--- src/rtl/tdc_thermo_encoder_if.sv ---
// Request channel of the TDC thermometer encoder: bin number plus valid/ready handshake.
// The source drives the master modport, the encoder takes the slave modport.
interface tdc_thermo_encoder_if #(
    parameter int BITS_DECO = 8
);
    logic                 i_bin_valid;
    logic [BITS_DECO-1:0] i_bin;
    logic                 o_bin_ready;

    modport master (output i_bin_valid, output i_bin, input o_bin_ready);
    modport slave  (input i_bin_valid, input i_bin, output o_bin_ready);
endinterface

--- src/rtl/tdc_thermo_encoder.sv ---
// Bin-to-thermometer encoder emulating the TDC start FF column, with request FIFO and auto sweep.
// Optional feature: define TDC_BUBBLE_INJECT_EN to inject LFSR-driven, count-preserving bubbles.
module tdc_thermo_encoder #(
    parameter int NUM_FF     = 240,
    parameter int BITS_DECO  = 8,
    parameter int HOLD_W     = 8,
    parameter int FIFO_DEPTH = 4
) (
    input  logic                 clk,
    input  logic                 rst_n,
    tdc_thermo_encoder_if.slave  req,
    input  logic                 i_sweep_start,
    input  logic [BITS_DECO-1:0] i_sweep_step,
    input  logic [HOLD_W-1:0]    i_hold_cycles,
    output logic [NUM_FF-1:0]    o_thermo,
    output logic                 o_thermo_valid,
    output logic [BITS_DECO-1:0] o_bin_echo,
    output logic                 o_sat,
    output logic                 o_bubble,
    output logic                 o_busy,
    output logic                 o_sweep_done
);
    localparam int BW    = BITS_DECO + 1;
    localparam int PTR_W = (FIFO_DEPTH > 1) ? $clog2(FIFO_DEPTH) : 1;
    localparam int CW    = PTR_W + 1;
    localparam logic [BW-1:0] NUM_FF_B = BW'(NUM_FF);

    typedef enum logic [1:0] {IDLE, HOLD, SWEEP} state_t;

    // ---------------- request FIFO ----------------
    logic [BITS_DECO-1:0] fifo_mem [FIFO_DEPTH];
    logic [PTR_W-1:0]     wr_ptr_reg, rd_ptr_reg;
    logic [CW-1:0]        count_reg;
    logic                 fifo_full, fifo_empty, push_en, pop_en;

    assign fifo_full       = (count_reg == CW'(FIFO_DEPTH));
    assign fifo_empty      = (count_reg == '0);
    assign req.o_bin_ready = !fifo_full;
    assign push_en         = req.i_bin_valid && !fifo_full;

    always_ff @(posedge clk) begin
        if (push_en) begin
            fifo_mem[wr_ptr_reg] <= req.i_bin;
        end
    end

    always_ff @(posedge clk or negedge rst_n) begin
        if (!rst_n) begin
            wr_ptr_reg <= '0;
            rd_ptr_reg <= '0;
            count_reg  <= '0;
        end else begin
            if (push_en) wr_ptr_reg <= wr_ptr_reg + PTR_W'(1);
            if (pop_en)  rd_ptr_reg <= rd_ptr_reg + PTR_W'(1);
            case ({push_en, pop_en})
                2'b10:   count_reg <= count_reg + CW'(1);
                2'b01:   count_reg <= count_reg - CW'(1);
                default: count_reg <= count_reg;
            endcase
        end
    end

    // ---------------- control ----------------
    state_t               state_reg, state_next;
    logic [HOLD_W-1:0]    cnt_reg, cnt_next;
    logic [BW-1:0]        sweep_bin_reg, sweep_bin_next;
    logic [BITS_DECO-1:0] step_reg, step_next;
    logic [BW-1:0]        fifo_bin, sweep_sum, load_bin;
    logic                 load_en, load_sat, clear_out, done_next;

    assign fifo_bin  = BW'(fifo_mem[rd_ptr_reg]);
    // BW bits hold NUM_FF plus a full step, so this sum never wraps
    assign sweep_sum = sweep_bin_reg + BW'(step_reg);

    always_comb begin
        state_next     = state_reg;
        cnt_next       = cnt_reg;
        sweep_bin_next = sweep_bin_reg;
        step_next      = step_reg;
        pop_en         = 1'b0;
        load_en        = 1'b0;
        load_bin       = '0;
        load_sat       = 1'b0;
        clear_out      = 1'b0;
        done_next      = 1'b0;
        case (state_reg)
            IDLE: begin
                if (i_sweep_start) begin
                    state_next     = SWEEP;
                    load_en        = 1'b1;
                    sweep_bin_next = '0;
                    step_next      = (i_sweep_step == '0) ? BITS_DECO'(1) : i_sweep_step;
                end else if (!fifo_empty) begin
                    state_next = HOLD;
                    pop_en     = 1'b1;
                    load_en    = 1'b1;
                    load_sat   = (fifo_bin > NUM_FF_B);
                    load_bin   = load_sat ? NUM_FF_B : fifo_bin;
                end
            end
            HOLD: begin
                if (cnt_reg != '0) begin
                    cnt_next = cnt_reg - HOLD_W'(1);
                end else if (!fifo_empty) begin
                    pop_en   = 1'b1;
                    load_en  = 1'b1;
                    load_sat = (fifo_bin > NUM_FF_B);
                    load_bin = load_sat ? NUM_FF_B : fifo_bin;
                end else begin
                    state_next = IDLE;
                    clear_out  = 1'b1;
                end
            end
            SWEEP: begin
                if (cnt_reg != '0) begin
                    cnt_next = cnt_reg - HOLD_W'(1);
                end else if (sweep_bin_reg >= NUM_FF_B) begin
                    state_next = IDLE;
                    clear_out  = 1'b1;
                    done_next  = 1'b1;
                end else begin
                    // an overshooting step lands exactly on NUM_FF so the full-ones word is never skipped
                    load_en        = 1'b1;
                    load_bin       = (sweep_sum > NUM_FF_B) ? NUM_FF_B : sweep_sum;
                    sweep_bin_next = load_bin;
                end
            end
            default: begin
                state_next = IDLE;
                clear_out  = 1'b1;
            end
        endcase
        if (load_en) begin
            cnt_next = i_hold_cycles;
        end
    end

    // ---------------- word encoding ----------------
    logic [NUM_FF-1:0] thermo_clean, load_word;
    logic              load_bubble;

    genvar gi;
    generate
        for (gi = 0; gi < NUM_FF; gi++) begin : g_thermo
            assign thermo_clean[gi] = (load_bin > BW'(gi));
        end
    endgenerate

`ifdef TDC_BUBBLE_INJECT_EN
    localparam int IW = $clog2(NUM_FF);
    logic [15:0]   lfsr_reg;
    logic [IW-1:0] bub_lo, bub_hi;

    assign bub_lo      = IW'(load_bin - BW'(2));
    assign bub_hi      = IW'(load_bin + BW'(1));
    assign load_bubble = lfsr_reg[0] && (load_bin >= BW'(2)) && (load_bin <= BW'(NUM_FF - 2));

    // moving one 1 from below the edge to just above it keeps the ones count equal to b
    always_comb begin
        load_word = thermo_clean;
        if (load_bubble) begin
            load_word[bub_lo] = 1'b0;
            load_word[bub_hi] = 1'b1;
        end
    end

    always_ff @(posedge clk or negedge rst_n) begin
        if (!rst_n) begin
            lfsr_reg <= 16'hACE1;
        end else if (load_en) begin
            lfsr_reg <= {lfsr_reg[0] ^ lfsr_reg[2] ^ lfsr_reg[3] ^ lfsr_reg[5], lfsr_reg[15:1]};
        end
    end
`else
    assign load_bubble = 1'b0;
    assign load_word   = thermo_clean;
`endif

    // ---------------- registered state and outputs ----------------
    logic [NUM_FF-1:0]    thermo_reg;
    logic [BITS_DECO-1:0] echo_reg;
    logic                 valid_reg, sat_reg, bubble_reg, done_reg;

    always_ff @(posedge clk or negedge rst_n) begin
        if (!rst_n) begin
            state_reg     <= IDLE;
            cnt_reg       <= '0;
            sweep_bin_reg <= '0;
            step_reg      <= '0;
            thermo_reg    <= '0;
            echo_reg      <= '0;
            valid_reg     <= 1'b0;
            sat_reg       <= 1'b0;
            bubble_reg    <= 1'b0;
            done_reg      <= 1'b0;
        end else begin
            state_reg     <= state_next;
            cnt_reg       <= cnt_next;
            sweep_bin_reg <= sweep_bin_next;
            step_reg      <= step_next;
            done_reg      <= done_next;
            if (load_en) begin
                thermo_reg <= load_word;
                echo_reg   <= load_bin[BITS_DECO-1:0];
                valid_reg  <= 1'b1;
                sat_reg    <= load_sat;
                bubble_reg <= load_bubble;
            end else if (clear_out) begin
                thermo_reg <= '0;
                echo_reg   <= '0;
                valid_reg  <= 1'b0;
                sat_reg    <= 1'b0;
                bubble_reg <= 1'b0;
            end
        end
    end

    assign o_thermo       = thermo_reg;
    assign o_thermo_valid = valid_reg;
    assign o_bin_echo     = echo_reg;
    assign o_sat          = sat_reg;
    assign o_bubble       = bubble_reg;
    assign o_busy         = (state_reg != IDLE);
    assign o_sweep_done   = done_reg;
endmodule

--- src/flat_wrapper.sv ---
// flat-port wrapper written by rule: the top's interface ports become plain ports
module tdc_thermo_encoder_flat 
#(
    parameter int NUM_FF     = 240,
    parameter int BITS_DECO  = 8,
    parameter int HOLD_W     = 8,
    parameter int FIFO_DEPTH = 4
)
  (clk, rst_n, i_sweep_start, i_sweep_step, i_hold_cycles, o_thermo, o_thermo_valid, o_bin_echo, o_sat, o_bubble, o_busy, o_sweep_done, req_i_bin_valid, req_i_bin, req_o_bin_ready);
  tdc_thermo_encoder_if #(.BITS_DECO(BITS_DECO)) req_i ();
  input  logic clk;
  input  logic rst_n;
  input  logic i_sweep_start;
  input  logic [BITS_DECO-1:0] i_sweep_step;
  input  logic [HOLD_W-1:0] i_hold_cycles;
  output logic [NUM_FF-1:0] o_thermo;
  output logic o_thermo_valid;
  output logic [BITS_DECO-1:0] o_bin_echo;
  output logic o_sat;
  output logic o_bubble;
  output logic o_busy;
  output logic o_sweep_done;
  input wire logic [$bits(req_i.i_bin_valid)-1:0] req_i_bin_valid;
  input wire logic [$bits(req_i.i_bin)-1:0] req_i_bin;
  output wire logic [$bits(req_i.o_bin_ready)-1:0] req_o_bin_ready;
  assign req_i.i_bin_valid = req_i_bin_valid;
  assign req_i.i_bin = req_i_bin;
  assign req_o_bin_ready = req_i.o_bin_ready;
  tdc_thermo_encoder #(.NUM_FF(NUM_FF), .BITS_DECO(BITS_DECO), .HOLD_W(HOLD_W), .FIFO_DEPTH(FIFO_DEPTH)) u_core (.clk(clk), .rst_n(rst_n), .req(req_i), .i_sweep_start(i_sweep_start), .i_sweep_step(i_sweep_step), .i_hold_cycles(i_hold_cycles), .o_thermo(o_thermo), .o_thermo_valid(o_thermo_valid), .o_bin_echo(o_bin_echo), .o_sat(o_sat), .o_bubble(o_bubble), .o_busy(o_busy), .o_sweep_done(o_sweep_done));
endmodule
--- config.mk ---
export PLATFORM = asap7
export DESIGN_NAME = tdc_thermo_encoder_flat
export DESIGN_NICKNAME = d
export VERILOG_FILES = /design/src/rtl/tdc_thermo_encoder_if.sv /design/src/rtl/tdc_thermo_encoder.sv /design/src/flat_wrapper.sv
export SDC_FILE = /design/constraint.sdc
export NUM_CORES = 1
export LEC_CHECK = 0
export BUFFER_PORTS_ARGS = -buffer_cell BUFx2_ASAP7_75t_R
export CORE_MARGIN = 1.5
export CORE_UTILIZATION = 41
export CORNER = TC
export CTS_CLUSTER_DIAMETER = 50
export DETAILED_ROUTE_END_ITERATION = 10
export PLACE_DENSITY_LB_ADDON = 0.12
export SETUP_SLACK_MARGIN = 15.0
export SYNTH_ARGS = -nofsm -noshare
export SYNTH_HDL_FRONTEND = slang
export SYNTH_SLANG_ARGS = --single-unit
--- constraint.sdc ---
# times in ps, capacitances in fF
create_clock -name clk -period 470 [get_ports clk]
set_input_delay 47 -clock clk [delete_from_list [all_inputs] [get_ports clk]]
set_output_delay 47 -clock clk [all_outputs]
set_load 2 [all_outputs]
* Word level (Yosys, flattened, before mapping) *
Memories as Yosys holds them, arrays and structs flattened.
Cells that the tools add are included.
W data, S select, Z words.

operators by class
  reductions and logical operators = 17
  order comparisons = 243
  equality and inequality tests = 12
  add/subtract/negate cells = 6
  mux-type cells = 52

operators with widths
  kind                   count
  $gt A9 B8 Y1 const B   113
  $gt A9 B7 Y1 const B   64
  $mux W240              2
  $gt A9 B6 Y1 const B   32
  $gt A9 B5 Y1 const B   16
  $mux W9                9
  $gt A9 B4 Y1 const B   8
  $mux W8                7
  $gt A9 B3 Y1 const B   4
  $pmux W9 S3            1
  $mux W1                20
  $gt A9 B1 Y1 const B   2
  $gt A9 B2 Y1 const B   2
  $pmux W9 S2            1
  $mux W2                6
  $reduce_bool A2 Y1     6
  $add A9 B8 Y9          1
  $ge A9 B8 Y1 const B   1
  $gt A8 B8 Y1 const B   1
  $logic_not A8 Y1       1
  $ne A2 B2 Y1 const B   4
  $reduce_bool A8 Y1     1
  $sub A8 B1 Y8 const B  1
  $pmux W1 S3            2
  other kinds (19)       25

storage, ports and cells
  output and inout port bits = 254
  memories = 1
  word-level logic and storage cells = 344
  bits in writable memories = 32
  bits in registers = 286
  input bits = 28

memories
  memory           words  bits a word  rd ports  clocked after Yosys merged registers in  write ports  line                      source
  u_core.fifo_mem  4      8            1         0                                        1            tdc_thermo_encoder.sv:31  logic [BITS_DECO-1:0] fifo_mem [FIFO_DEPTH];

* Longest topological paths before layout *
Gate-level depths: netlist of the first run.

  depth after elaboration = 8
  depth in mapped cells = 14
  gate-level depth less buffers = 11

* Least setup slack after synthesis of the first run *
No wires, ideal clock.

  kind = register to register
  from = register u_core.sweep_bin_reg[0]
  to = register u_core.thermo_reg[122] (netlist: u_core.o_thermo[122])
  data arrival time = 461.5 ps
  period minus slack after synthesis = 488.6 ps
  library setup time = 27.1 ps
  required time = 442.9 ps
  cell stages (with the launch flop) = 14
  slack = -18.6 ps
  path buffers = 2
  path through = DFFASRHQNx1 NOR2x1 FAx1 XNOR2x2 XNOR2x2 AND3x1 AO221x1 OR3x1 BUFx6f AO21x1 BUFx3 AND3x1 AND2x2 OAI22x1

between the ends
  longest elaborated chain between the ends = 8
  elaborated cells on any way between the ends = 16
  those cells by class = 1 x add/sub; 3 x order compare; 11 x mux; 1 x reduce/logical

ends and longest elaborated chain
  element                   line                       source
  start: declaration        tdc_thermo_encoder.sv:66   logic [BW-1:0] sweep_bin_reg, sweep_bin_next;
  start signal: assignment  tdc_thermo_encoder.sv:199  sweep_bin_reg <= sweep_bin_next;
  $add A9 B8 Y9             tdc_thermo_encoder.sv:73   assign sweep_sum = sweep_bin_reg + BW'(step_reg);
  $gt A9 B8 Y1              tdc_thermo_encoder.sv:124  load_bin = (sweep_sum > NUM_FF_B) ? NUM_FF_B : sweep_sum;
  $mux W9                   tdc_thermo_encoder.sv:124
  $mux W9                   tdc_thermo_encoder.sv:117  end else if (sweep_bin_reg >= NUM_FF_B) begin
  $mux W9                   tdc_thermo_encoder.sv:115  if (cnt_reg != '0) begin
  $pmux W9 S3               tdc_thermo_encoder.sv:86   case (state_reg)
  $gt A9 B7 Y1              tdc_thermo_encoder.sv:145  assign thermo_clean[gi] = (load_bin > BW'(gi));
  $mux W240                 tdc_thermo_encoder.sv:202  if (load_en) begin
  end signal: assignment    tdc_thermo_encoder.sv:203  thermo_reg <= load_word;
  end: declaration          tdc_thermo_encoder.sv:180  logic [NUM_FF-1:0] thermo_reg;

Parallel ways exist; a longest one is shown, timed or not.
A chain may end at the register's enable or synchronous reset.

* Worst setup path in the final report of the first run *
  from = register u_core.sweep_bin_reg[1]
  to = register u_core.thermo_reg[78] (netlist: u_core.o_thermo[78])

Same word-level chain as after synthesis.

==> impl_results.md, run 1 <==
* Status: finished with violations
* Failing checks: negative setup slack
* PortBufs at between 200 and 300
* Routability cong. at 0.611
* Clk buf depth at 3
* Num CTS Buffers at 19
* Largest family of logic cells by synthesized area: compound AO/OA/AOI/OAI gates
* Clock Latency Late Sink at approximately 94 ps
* Worst setup EP type: register
* Fin. Hold Viols at 0
* FILL cells at 2,959
* Placement-stage cell area at 277 sq um
* Vias in the first global route at 16,336
* Distinct cells, synth at about 50
* Layout overhead on the synthesized area at 33.4%
* P_leak at 318 nW
* First-pass GRT wire length at 10,500 microns
* Layout Utilization at 0.550
* Crit share post-route at 1.04
* Setup Viol. Count Final at 113
* Part of the Yosys area used for sequential elements at 0.510
* # nets final at 2,385
* Placement Setup Slack at -17.0 ps
* Cell count after synthesis at 1,568
* RSZ-0062 raised after global routing: true
* Fmax at 2.04 GHz
* H-tree depth at 1
* Critical-path maximum fanout at 6
* FP Rows at 87
* Post-synth top flop: DFFASRHQNx1
* Internal cell power at 1.05 mW
* Share of cells above drive strength 1 at 0.388
* Sequential share of power at 0.453
* Die Span Y at 26.6 microns
* Area of the multi-input gates at 96.6 sq um
* Min-Delay Path Class: in -> reg
* Power Dens Cells at a little under 5000 nW/um^2
* Post-Syn Area at between 200 and 250 sq um
* Most frequent cells in the layout: 328 x BUFx2, 288 x INVx1, 283 x DFFASRHQNx1, 283 x TIEHIx1, 167 x BUFx3
* Grt total ovfl at 0
* Die footprint at approximately 700 sq um
* Clock skew at 11.3 ps
* Max reg flops at 240
* Post-DP HPWL at 5480 microns
* Largest net degree at the start of global routing at ~140
* All-Layer GR Usage at 0.121
* Initial drt markers at about 470
* Seq cells post-synth at 315
* R2R setup slack at -19 ps
* Yosys warning count at 1
* Drt wl/cell at 2.94 microns
* Avg Synthesized Cell Area at 0.146 sq um
* Tmin final at ~490 ps
* CP startpoint kind: register
* Initial Util at 0.413
* Simple-Gate Fraction of Synth Area at 0.131
* Sw frac at 0.303
* ANT nets after route at 0
* Clock sink count at 315
* Max VDD drop at 2640 uV
* Die Wd at around 27 microns
* Fraction of the mapped netlist area in adder cells at 0.00319
* DR vias/cell at approximately 7.6
* Arr. time, crit path at 558 ps
* Post-synthesis compound-gate area fraction at 0.245
* Setup Crit Path Kind: reg -> reg
* Combinational Power Share at 0.151
* # IOs at between 200 and 300
* Drt drc at 0
* Net switching power figure at 0.456 mW
* Register area at approximately 120 sq um
* Commonest non-fill, non-tap cell in the layout: BUFx2
* Final slew viol count at 0
* Worst slew pin tran at around 230 ps
* Xor-xnor portion of the synthesized cell area at 0.0176
* Routed WL at about 7500 microns
* Max Cap Viol at 0
* Total negative setup slack at -822 ps
* CORE AREA at 554 sq um
* Post-route cell area at ~300 sq um
* Diodes inserted at 0
* Worst path required time at between 500 and 600 ps
* Worst setup margin at -19.3 ps
* Relative slew margins at 0.269
* TritonCTS clock tree: built
* Clk pwr share at 0.396
* Clock slew at reported path FFs at 18 ps
* Via count at 19,305
* Post-synth ARST share at 0.898
* Clock root cell: BUFx8
* Initial DRT Pass Iterations at 5
Yosys cell counts, drive strengths merged (23+ instances only):
master	n	area (sq um)
INV	294	12.9
DFFASRHQN	283	107
AO21	171	15.0
BUF	109	8.37
AO221	65	9.48
OA21	63	6.43
AND2	61	5.39
NOR2	58	5.07
AND3	52	4.55
NAND2	47	4.11
OR3	44	3.85
OAI21	42	4.90
OAI22	35	5.10
DFFHQN	32	9.33
AO32	26	3.05
OR2	26	2.27
AOI21	25	2.92
OA211	23	2.68
final timing paths:
| kind | startpoint | endpoint | cells after the start |
|---|---|---|---|
| max in group asynchronous | rst_n | u_core.sweep_bin_reg[7]$_DFFE_PN0P_ | 4 |
| hold reg to reg | u_core.o_thermo[190]$_DFFE_PN0P_ | u_core.o_thermo[190]$_DFFE_PN0P_ | 1 |
| min in group asynchronous | rst_n | u_core.o_thermo[52]$_DFFE_PN0P_ | 4 |
| setup reg to reg | u_core.sweep_bin_reg[1]$_DFFE_PN0P_ | u_core.o_thermo[78]$_DFFE_PN0P_ | 11 |
| setup / recovery | u_core.sweep_bin_reg[1]$_DFFE_PN0P_ | u_core.o_thermo[78]$_DFFE_PN0P_ | 11 |
| hold / removal | i_sweep_start | u_core.state_reg[0]$_DFFE_PN0P_ | 4 |
stage by stage:
step                hold slack (ps)  power [mW]  cells
finish                         4.73        1.50   2543
global route                   2.66        1.54   2543
CTS                            2.06        1.51   2514
detailed placement             57.1       0.917   2376
global placement               56.5       0.915   2376
floorplan                      25.8       0.879   1850
layout make-up:
class / instances / area share
sequential: 315 / 0.382
clock inverter: 10 / 0.00530
clock buffer: 24 / 0.0208
tie: 284 / 0.0407
tap: 174 / 0.0166
multi-input combinational: 852 / 0.317
inverter: 294 / 0.0425
timing repair buffer: 590 / 0.175
critical path, stage by stage (launching register included):
cell	delay, ps
DFFASRHQNx1	65
BUFx3	26
OA211x2	37
OR5x1	54
AO32x2	44
XOR2x2	36
BUFx3	17
OA31x2	34
OA21x2	32
AND3x2	50
AO21x1	36
AO221x1	28
power by group through the flow:
stage	sequential [mW]	combinational (mW)	clock, mW
final	0.681	0.227	0.595
after global routing	0.683	0.242	0.619
after CTS	0.682	0.228	0.597
after detailed placement	0.697	0.220	0
after global placement	0.696	0.218	0
after floorplan	0.694	0.185	0
cell families (layout without fill, tap and decap cells):
logic type / after synthesis / after routing
simple gates: 327 / 330
flops: 315 / 315
fa+ha+maj: 5 / 5
xor+xnor: 25 / 25
compound gates: 491 / 492
buf+inv: 403 / 918
other cells: 2 / 284
metal layers:
metal | routed length, microns | vias to the layer above | part of all wire | GRT usage
M5 | 267 | 0 | 0.036 | 0.0275
M3 | 3600 | 1557 | 0.48 | 0.245
M6 | 0 | 0 | 0 | 0
M4 | 946 | 240 | 0.13 | 0.0318
M2 | 2650 | 10939 | 0.36 | 0.289
M7 | 0 | - | 0 | 0
M1 | - | 6569 | - | -
timing repair:
item | in CTS | in global routing
cloned | 6 | 3
hold endpoints to repair | 107 | 1
setup buffers | 53 | 25
endpoints found under the setup margin | 229 | 229
pin swaps | 85 | 57
hold buffers | 46 | 1
No activity file was read; power rests on OpenSTA's default activity.
==> run 2, diff against run 1 <==
- clock period: 470 -> 600 ps (I/O delays scaled with it)
==> run 2 against run 1 <==
The run now ends clean. Sequential share of layout area is 4.8 points higher. Final cell count is 10% lower. Critical path depth is 1 lower. Global-route usage is 0.60 points lower. Design area is 11% lower. Clock skew is 1.1 ps higher. Total power is 23% lower. Count of clock-buffer cells in the layout is 1 lower. Combinational power is 26% lower. Utilization is 6.1 points lower. Largest power group unchanged. Clock power is 24% lower. Register-to-register slack better by 50 ps.
==> impl_results.md, run 2 (same netlist as run 1, synthesis figures left out) <==
* Status: finished clean
* Crit-path cells: NOR2x1 > FAx1 > AND3x1 > AO221x1 > OR3x1 > AO21x2 > AND3x1 > BUFx3 > NAND3x1 > AO22x1
* Drt drc at 0 (unchanged)
* Max VDD drop at 2840 uV (+7.7%)
* Tmin final at 570 ps (+80.3 ps)
* Diodes inserted at 0 (unchanged)
* Routed WL at 7070 microns (-5.4%)
* Worst setup EP type: register
* Clock Latency Late Sink at 95 ps (about the same)
* Num CTS Buffers at 19 (unchanged)
* Largest net degree at the start of global routing at 138 (-0.72%)
* Worst r2r dst: u_core.o_thermo[174]$_DFFE_PN0P_
* Vias in the first global route at 15,021 (-8.0%)
* Grt total ovfl at 0 (unchanged)
* Fin. Hold Viols at 0 (unchanged)
* R2R setup slack at 30 ps (+50 ps)
* Clock slew at reported path FFs at 17 ps (about the same)
* Clk buf depth at 3 (unchanged)
* Routability cong. at 0.596 (-2.4%)
* # IOs at 282 (unchanged)
* Slowest-stage cell, CP: FAx1
* P_leak at 240 nW (-25%)
* Worst path required time at 668 ps (+129 ps)
* TritonCTS clock tree: built
* Clock skew at 12.4 ps (+1.08 ps)
* PortBufs at 280 (unchanged)
* FP Rows at 87 (unchanged)
* Initial DRT Pass Iterations at 4 (-1)
* Cell count of the worst reg-to-reg path at 10 (-1)
* Die footprint at 709 sq um (unchanged)
* CORE AREA at 554 sq um (unchanged)
* All-Layer GR Usage at 0.115 (-0.00603)
* Drt wl/cell at 3.09 microns (+5.2%)
* Min-Delay Path Class: in -> reg
* Final slew viol count at 0 (unchanged)
* ANT nets after route at 0 (unchanged)
* Post-DP HPWL at 5220 microns (-4.7%)
* CP most frequent cell: AND3x1
* CP startpoint kind: register
* Layout overhead on the synthesized area at 18.6%
* Setup Crit Path Kind: reg -> reg
* Placement Setup Slack at 35.0 ps (+52.0 ps)
* Initial drt markers at 515 (+8.9%)
* Share of cells above drive strength 1 at 0.282 (-0.105)
* Max Cap Viol at 0 (unchanged)
* Worst setup margin at 30.4 ps (+49.7 ps)
* # nets final at 2,130 (-11%)
* Total negative setup slack at 0 ps (+822 ps)
* First-pass GRT wire length at 9960 microns (-5.4%)
* Setup Viol. Count Final at 0 (-100%)
* Critical-path maximum fanout at 16 (+10)
* RSZ-0062 raised after global routing: false
* Register area at 117 sq um (unchanged)
* Initial Util at 0.413 (unchanged)
* Power Dens Cells at 4270 nW/um^2 (-13%)
* H-tree depth at 1 (unchanged)
* Critical Path Max Stage Delay at 114 ps (+49 ps)
* Worst slew pin tran at 243 ps (+9.06 ps)
* CP startpoint: u_core.step_reg[0]$_DFFE_PN0P_
* Area of the multi-input gates at 90.9 sq um (-5.9%)
* Crit share post-route at 0.949 (-0.0918)
* Die Wd at 26.6 microns (unchanged)
* Fmax at 1.76 GHz (-14%)
* Via count at 17,749 (-8.1%)
* Clock sink count at 315 (unchanged)
* Commonest non-fill, non-tap cell in the layout: BUFx2
* FILL cells at 2,918 (-1.4%)
* Clock root cell: BUFx8
* Arr. time, crit path at 638 ps (+79 ps)
* DR vias/cell at 7.76 (+2.2%)
* Final Power at 1.16 mW (-23%)
* Relative slew margins at 0.240 (-0.0283)
* Most frequent cells in the layout: 307 x BUFx2, 294 x INVx1, 283 x DFFASRHQNx1, 283 x TIEHIx1, 166 x AO21x1
* Die Span Y at 26.6 microns (unchanged)
* Worst r2r src: u_core.step_reg[0]$_DFFE_PN0P_
* Max reg flops at 240 (unchanged)
* Critical Path Sink: u_core.o_thermo[174]$_DFFE_PN0P_
-- run 2: critical path: cells and delay by family (launching register included) --
family / cells / cell delay, ps
AOI/OAI and AO/OA: 3 / 125
adders and majority gates: 1 / 114
and+or+nand+nor: 5 / 189
buffers and inverters: 1 / 37
DFF: 1 / 77
-- run 2: metrics by stage --
step           area, sq um  std cells  hold WS, ps  utilization
4_1_cts                271       2287         2.93        0.489
3_5_place_dp           262       2228         57.1        0.473
2_1_floorplan          241       1850         38.8            -
6_report               271       2288         5.04        0.489
3_3_place_gp           262       2228         56.7        0.473
5_1_grt                271       2288         1.71        0.489
-- run 2: report_power, final --
group / switching (mW) / total [mW] / internal, mW
sequential: 0.0334 / 0.538 / 0.504
clock: 0.232 / 0.453 / 0.221
combinational: 0.0867 / 0.167 / 0.0800
-- run 2: routing by layer --
layer / global-route usage / vias to the layer above / routed length [microns]
M7: 0.000633 / - / 12
M6: 0 / 7 / 1
M5: 0.0264 / 7 / 294
M4: 0.0331 / 275 / 787
M3: 0.239 / 1472 / 3460
M2: 0.264 / 9934 / 2510
M1: - / 6054 / -
-- run 2: worst min-delay path by stage --
stage	startpoint	end	slack (ps)	cells past startpoint
after detailed placement	u_core.o_thermo[103]$_DFFE_PN0P_	u_core.o_thermo[103]$_DFFE_PN0P_	57	1
after global routing	i_hold_cycles[1]	u_core.cnt_reg[1]$_DFFE_PN0P_	2	3
after global placement	u_core.o_thermo[33]$_DFFE_PN0P_	u_core.o_thermo[33]$_DFFE_PN0P_	57	1
after floorplan	rst_n	u_core.cnt_reg[0]$_DFFE_PN0P_	39	0
after CTS	i_hold_cycles[1]	u_core.cnt_reg[1]$_DFFE_PN0P_	3	3
final	i_hold_cycles[1]	u_core.cnt_reg[1]$_DFFE_PN0P_	5	3
-- run 2: repair_timing --
action                                  4_1_cts  5_1_grt
setup buffers                                 0        0
gates resized for setup                       0        2
hold buffers                                 25        0
endpoints found under the hold margin        87        0
endpoints found under the setup margin        0       12
-- run 2: cell type report --
class                      instances  share of cell area
multi-input combinational        848               0.335
inverter                         294              0.0474
clock inverter                    11             0.00360
tap                              174              0.0187
sequential                       315               0.430
timing repair buffer             339              0.0972
tie                              284              0.0458
clock buffer                      23              0.0224
==> run 3, diff against run 2 <==
- clock period: 600 -> 474 ps (I/O delays scaled with it)
==> run 3 against run 2 <==
The run now ends with negative setup slack unresolved. Clock power increased by 28%. Sequential share of layout area decreased by 4.1 points. Wire length increased by 4.4%. Non-clock buffer count increased by 236. Critical path type unchanged. Largest cell class unchanged.
==> impl_results.md, run 3 (same netlist as run 1, synthesis figures left out) <==
* PortBufs at 280 (unchanged)
* Fmax at 2.05 GHz (+17%)
* Layout overhead on the synthesized area at 31.2%
* Tmin final at 488 ps (-81.2 ps)
* Clk buf depth at 3 (unchanged)
* RSZ-0062 raised after global routing: true
* Internal cell power at 1.04 mW (+30%)
* Clock sink count at 315 (unchanged)
* Critical Path Max Stage Delay at 61 ps (-53 ps)
* Initial drt markers at 506 (-1.7%)
* Clock skew at 10.3 ps (-2.12 ps)
* CORE AREA at 554 sq um (unchanged)
* Relative slew margins at 0.00915 (-0.231)
* Routability cong. at 0.605 (+1.4%)
* Routed WL at 7380 microns (+4.4%)
* Max reg flops at 240 (unchanged)
* Setup Crit Path Kind: reg -> reg
* FP Rows at 87 (unchanged)
* Power Dens Cells at 4930 nW/um^2 (+15%)
* P_leak at 308 nW (+28%)
* Worst setup margin at -14.4 ps (-44.8 ps)
* Drt drc at 0 (unchanged)
* Clock slew at reported path FFs at 16 ps (about the same)
* Largest delay contributor family on the critical path: compound AO/OA/AOI/OAI gates
* Max Cap Viol at 0 (unchanged)
* Diodes inserted at 0 (unchanged)
* Worst setup EP type: register
* Worst path required time at 543 ps (-125 ps)
* All-Layer GR Usage at 0.118 (+0.00333)
* Post-route cell area at 300 sq um (+11%)
* Share of cells above drive strength 1 at 0.378 (+0.0952)
* CP startpoint kind: register
* Slowest-stage cell, CP: DFFASRHQNx1
* Total negative setup slack at -296 ps (-296 ps)
* # nets final at 2,369 (+11%)
* Initial DRT Pass Iterations at 4 (unchanged)
* Crit-path cells: BUFx3 > OA211x2 > OR5x1 > AO32x2 > XOR2x2 > OR3x2 > AO21x2 > BUFx3 > AND3x2 > BUFx6f > AO21x1 > AO22x1
* Status: finished with violations
* Commonest non-fill, non-tap cell in the layout: BUFx2
* # IOs at 282 (unchanged)
* Combinational Power Share at 0.150 (+0.006)
* Sw frac at 0.295 (-0.00954)
* Min-Delay Path Class: in -> reg
* Post-DP HPWL at 5530 microns (+5.9%)
* Die Wd at 26.6 microns (unchanged)
* Vias in the first global route at 16,410 (+9.2%)
* Placement-stage cell area at 277 sq um (+5.9%)
* Initial Util at 0.413 (unchanged)
* Grt total ovfl at 0 (unchanged)
* Sequential share of power at 0.457 (-0.008)
* Drt wl/cell at 2.93 microns (-5.3%)
* Arr. time, crit path at 557 ps (-80 ps)
* Failing checks: negative setup slack
* CP most frequent cell: BUFx3
* Clk pwr share at 0.392 (about the same)
* DR vias/cell at 7.54 (-2.8%)
* TritonCTS clock tree: built
* Clock root cell: BUFx8
* Setup Viol. Count Final at 60 (+60)
* Net switching power figure at 0.436 mW (+24%)
* Most frequent cells in the layout: 328 x BUFx2, 290 x INVx1, 283 x DFFASRHQNx1, 283 x TIEHIx1, 168 x BUFx3
* Largest net degree at the start of global routing at 130 (-5.8%)
* Critical-path maximum fanout at 9 (-7)
* Fin. Hold Viols at 0 (unchanged)
* Die Span Y at 26.6 microns (unchanged)
* Die footprint at 709 sq um (unchanged)
* Layout Utilization at 0.542 (+0.0522)
* H-tree depth at 1 (unchanged)
* Hold Slack at 8.01 ps (+2.97 ps)
* FILL cells at 3,000 (+2.8%)
* First-pass GRT wire length at 10,400 microns (+3.9%)
* Clock Latency Late Sink at 92 ps (-3 ps)
* Final slew viol count at 0 (unchanged)
* Via count at 19,029 (+7.2%)
* Max VDD drop at 3050 uV (+7.2%)
* ANT nets after route at 0 (unchanged)
* WP buf/inv at 3 (+2)
* Num CTS Buffers at 19 (unchanged)
* Worst slew pin tran at 317 ps (+74.0 ps)
* Crit share post-route at 1.03 (+0.0810)
run 3: changes by cell type in the layout (fill, tap and decap cells not counted), sizes merged:
cell and change:
BUF +236, AND2 +1, INV -4, OA21 +1, AO21 +1
run 3: path summary, 6_finish.rpt:
| check | startpoint | to | slack [ps] | depth (start not counted) |
|---|---|---|---|---|
| hold reg to reg | u_core.o_thermo[179]$_DFFE_PN0P_ | u_core.o_thermo[179]$_DFFE_PN0P_ | 56 | 1 |
| min in group asynchronous | rst_n | u_core.o_thermo[183]$_DFFE_PN0P_ | 12 | 4 |
| max in group asynchronous | rst_n | u_core.o_thermo[181]$_DFFE_PN0P_ | 295 | 5 |
| hold / removal | req_i_bin_valid | u_core.count_reg[2]$_DFFE_PN0P_ | 8 | 4 |
| setup reg to reg | u_core.sweep_bin_reg[1]$_DFFE_PN0P_ | u_core.o_thermo[62]$_DFFE_PN0P_ | -14 | 12 |
| setup / recovery | u_core.sweep_bin_reg[1]$_DFFE_PN0P_ | u_core.o_thermo[62]$_DFFE_PN0P_ | -14 | 12 |
run 3: worst min-delay path: cells and delay by family:
family / cells / cell delay (ps)
buffers and inverters: 1 / 17
and+or+nand+nor: 1 / 10
AOI/OAI and AO/OA: 2 / 37
run 3: power groups by stage:
stage          sequential [mW]  clock (mW)  combinational, mW
2_1_floorplan            0.688           0              0.184
3_3_place_gp             0.692           0              0.213
3_5_place_dp             0.692           0              0.214
4_1_cts                  0.678       0.582              0.222
5_1_grt                  0.679       0.604              0.235
6_report                 0.677       0.580              0.222
run 3: per-layer routing:
layer	routed length, microns	vias up	share of wire	global-route usage
M1	-	6532	-	-
M2	2570	10802	0.35	0.269
M3	3710	1454	0.50	0.252
M4	861	241	0.12	0.0326
M5	240	0	0.033	0.0236
M6	0	0	0	0
M7	0	-	0	0
run 3: cell type report:
| class | instances | area, sq um | area share |
|---|---|---|---|
| flip-flops and latches | 315 | 117 | 0.388 |
| multi-input cells | 851 | 95.3 | 0.318 |
| repair buffers | 575 | 50.7 | 0.169 |
| inverters | 294 | 12.9 | 0.0431 |
| tie cells | 284 | 12.4 | 0.0414 |
| clock buffers | 23 | 6.55 | 0.0218 |
| well taps | 174 | 5.07 | 0.0169 |
| clock inverters | 7 | 0.539 | 0.00180 |
run 3: what timing repair did:
item,CTS,global route
gates cloned,3,7
hold buffers,48,0
pin swaps,36,57
setup buffers,19,37
setup endpoints to repair,205,216
endpoints found under the hold margin,135,0
run 3: stage by stage:
step / instances / total power, mW / worst slack, ps
3_3_place_gp: 2382 / 0.904 / -7.22
6_report: 2523 / 1.48 / -14.4
3_5_place_dp: 2382 / 0.907 / -11.0
2_1_floorplan: 1850 / 0.871 / -10.4
4_1_cts: 2481 / 1.48 / -3.10
5_1_grt: 2523 / 1.52 / -21.5
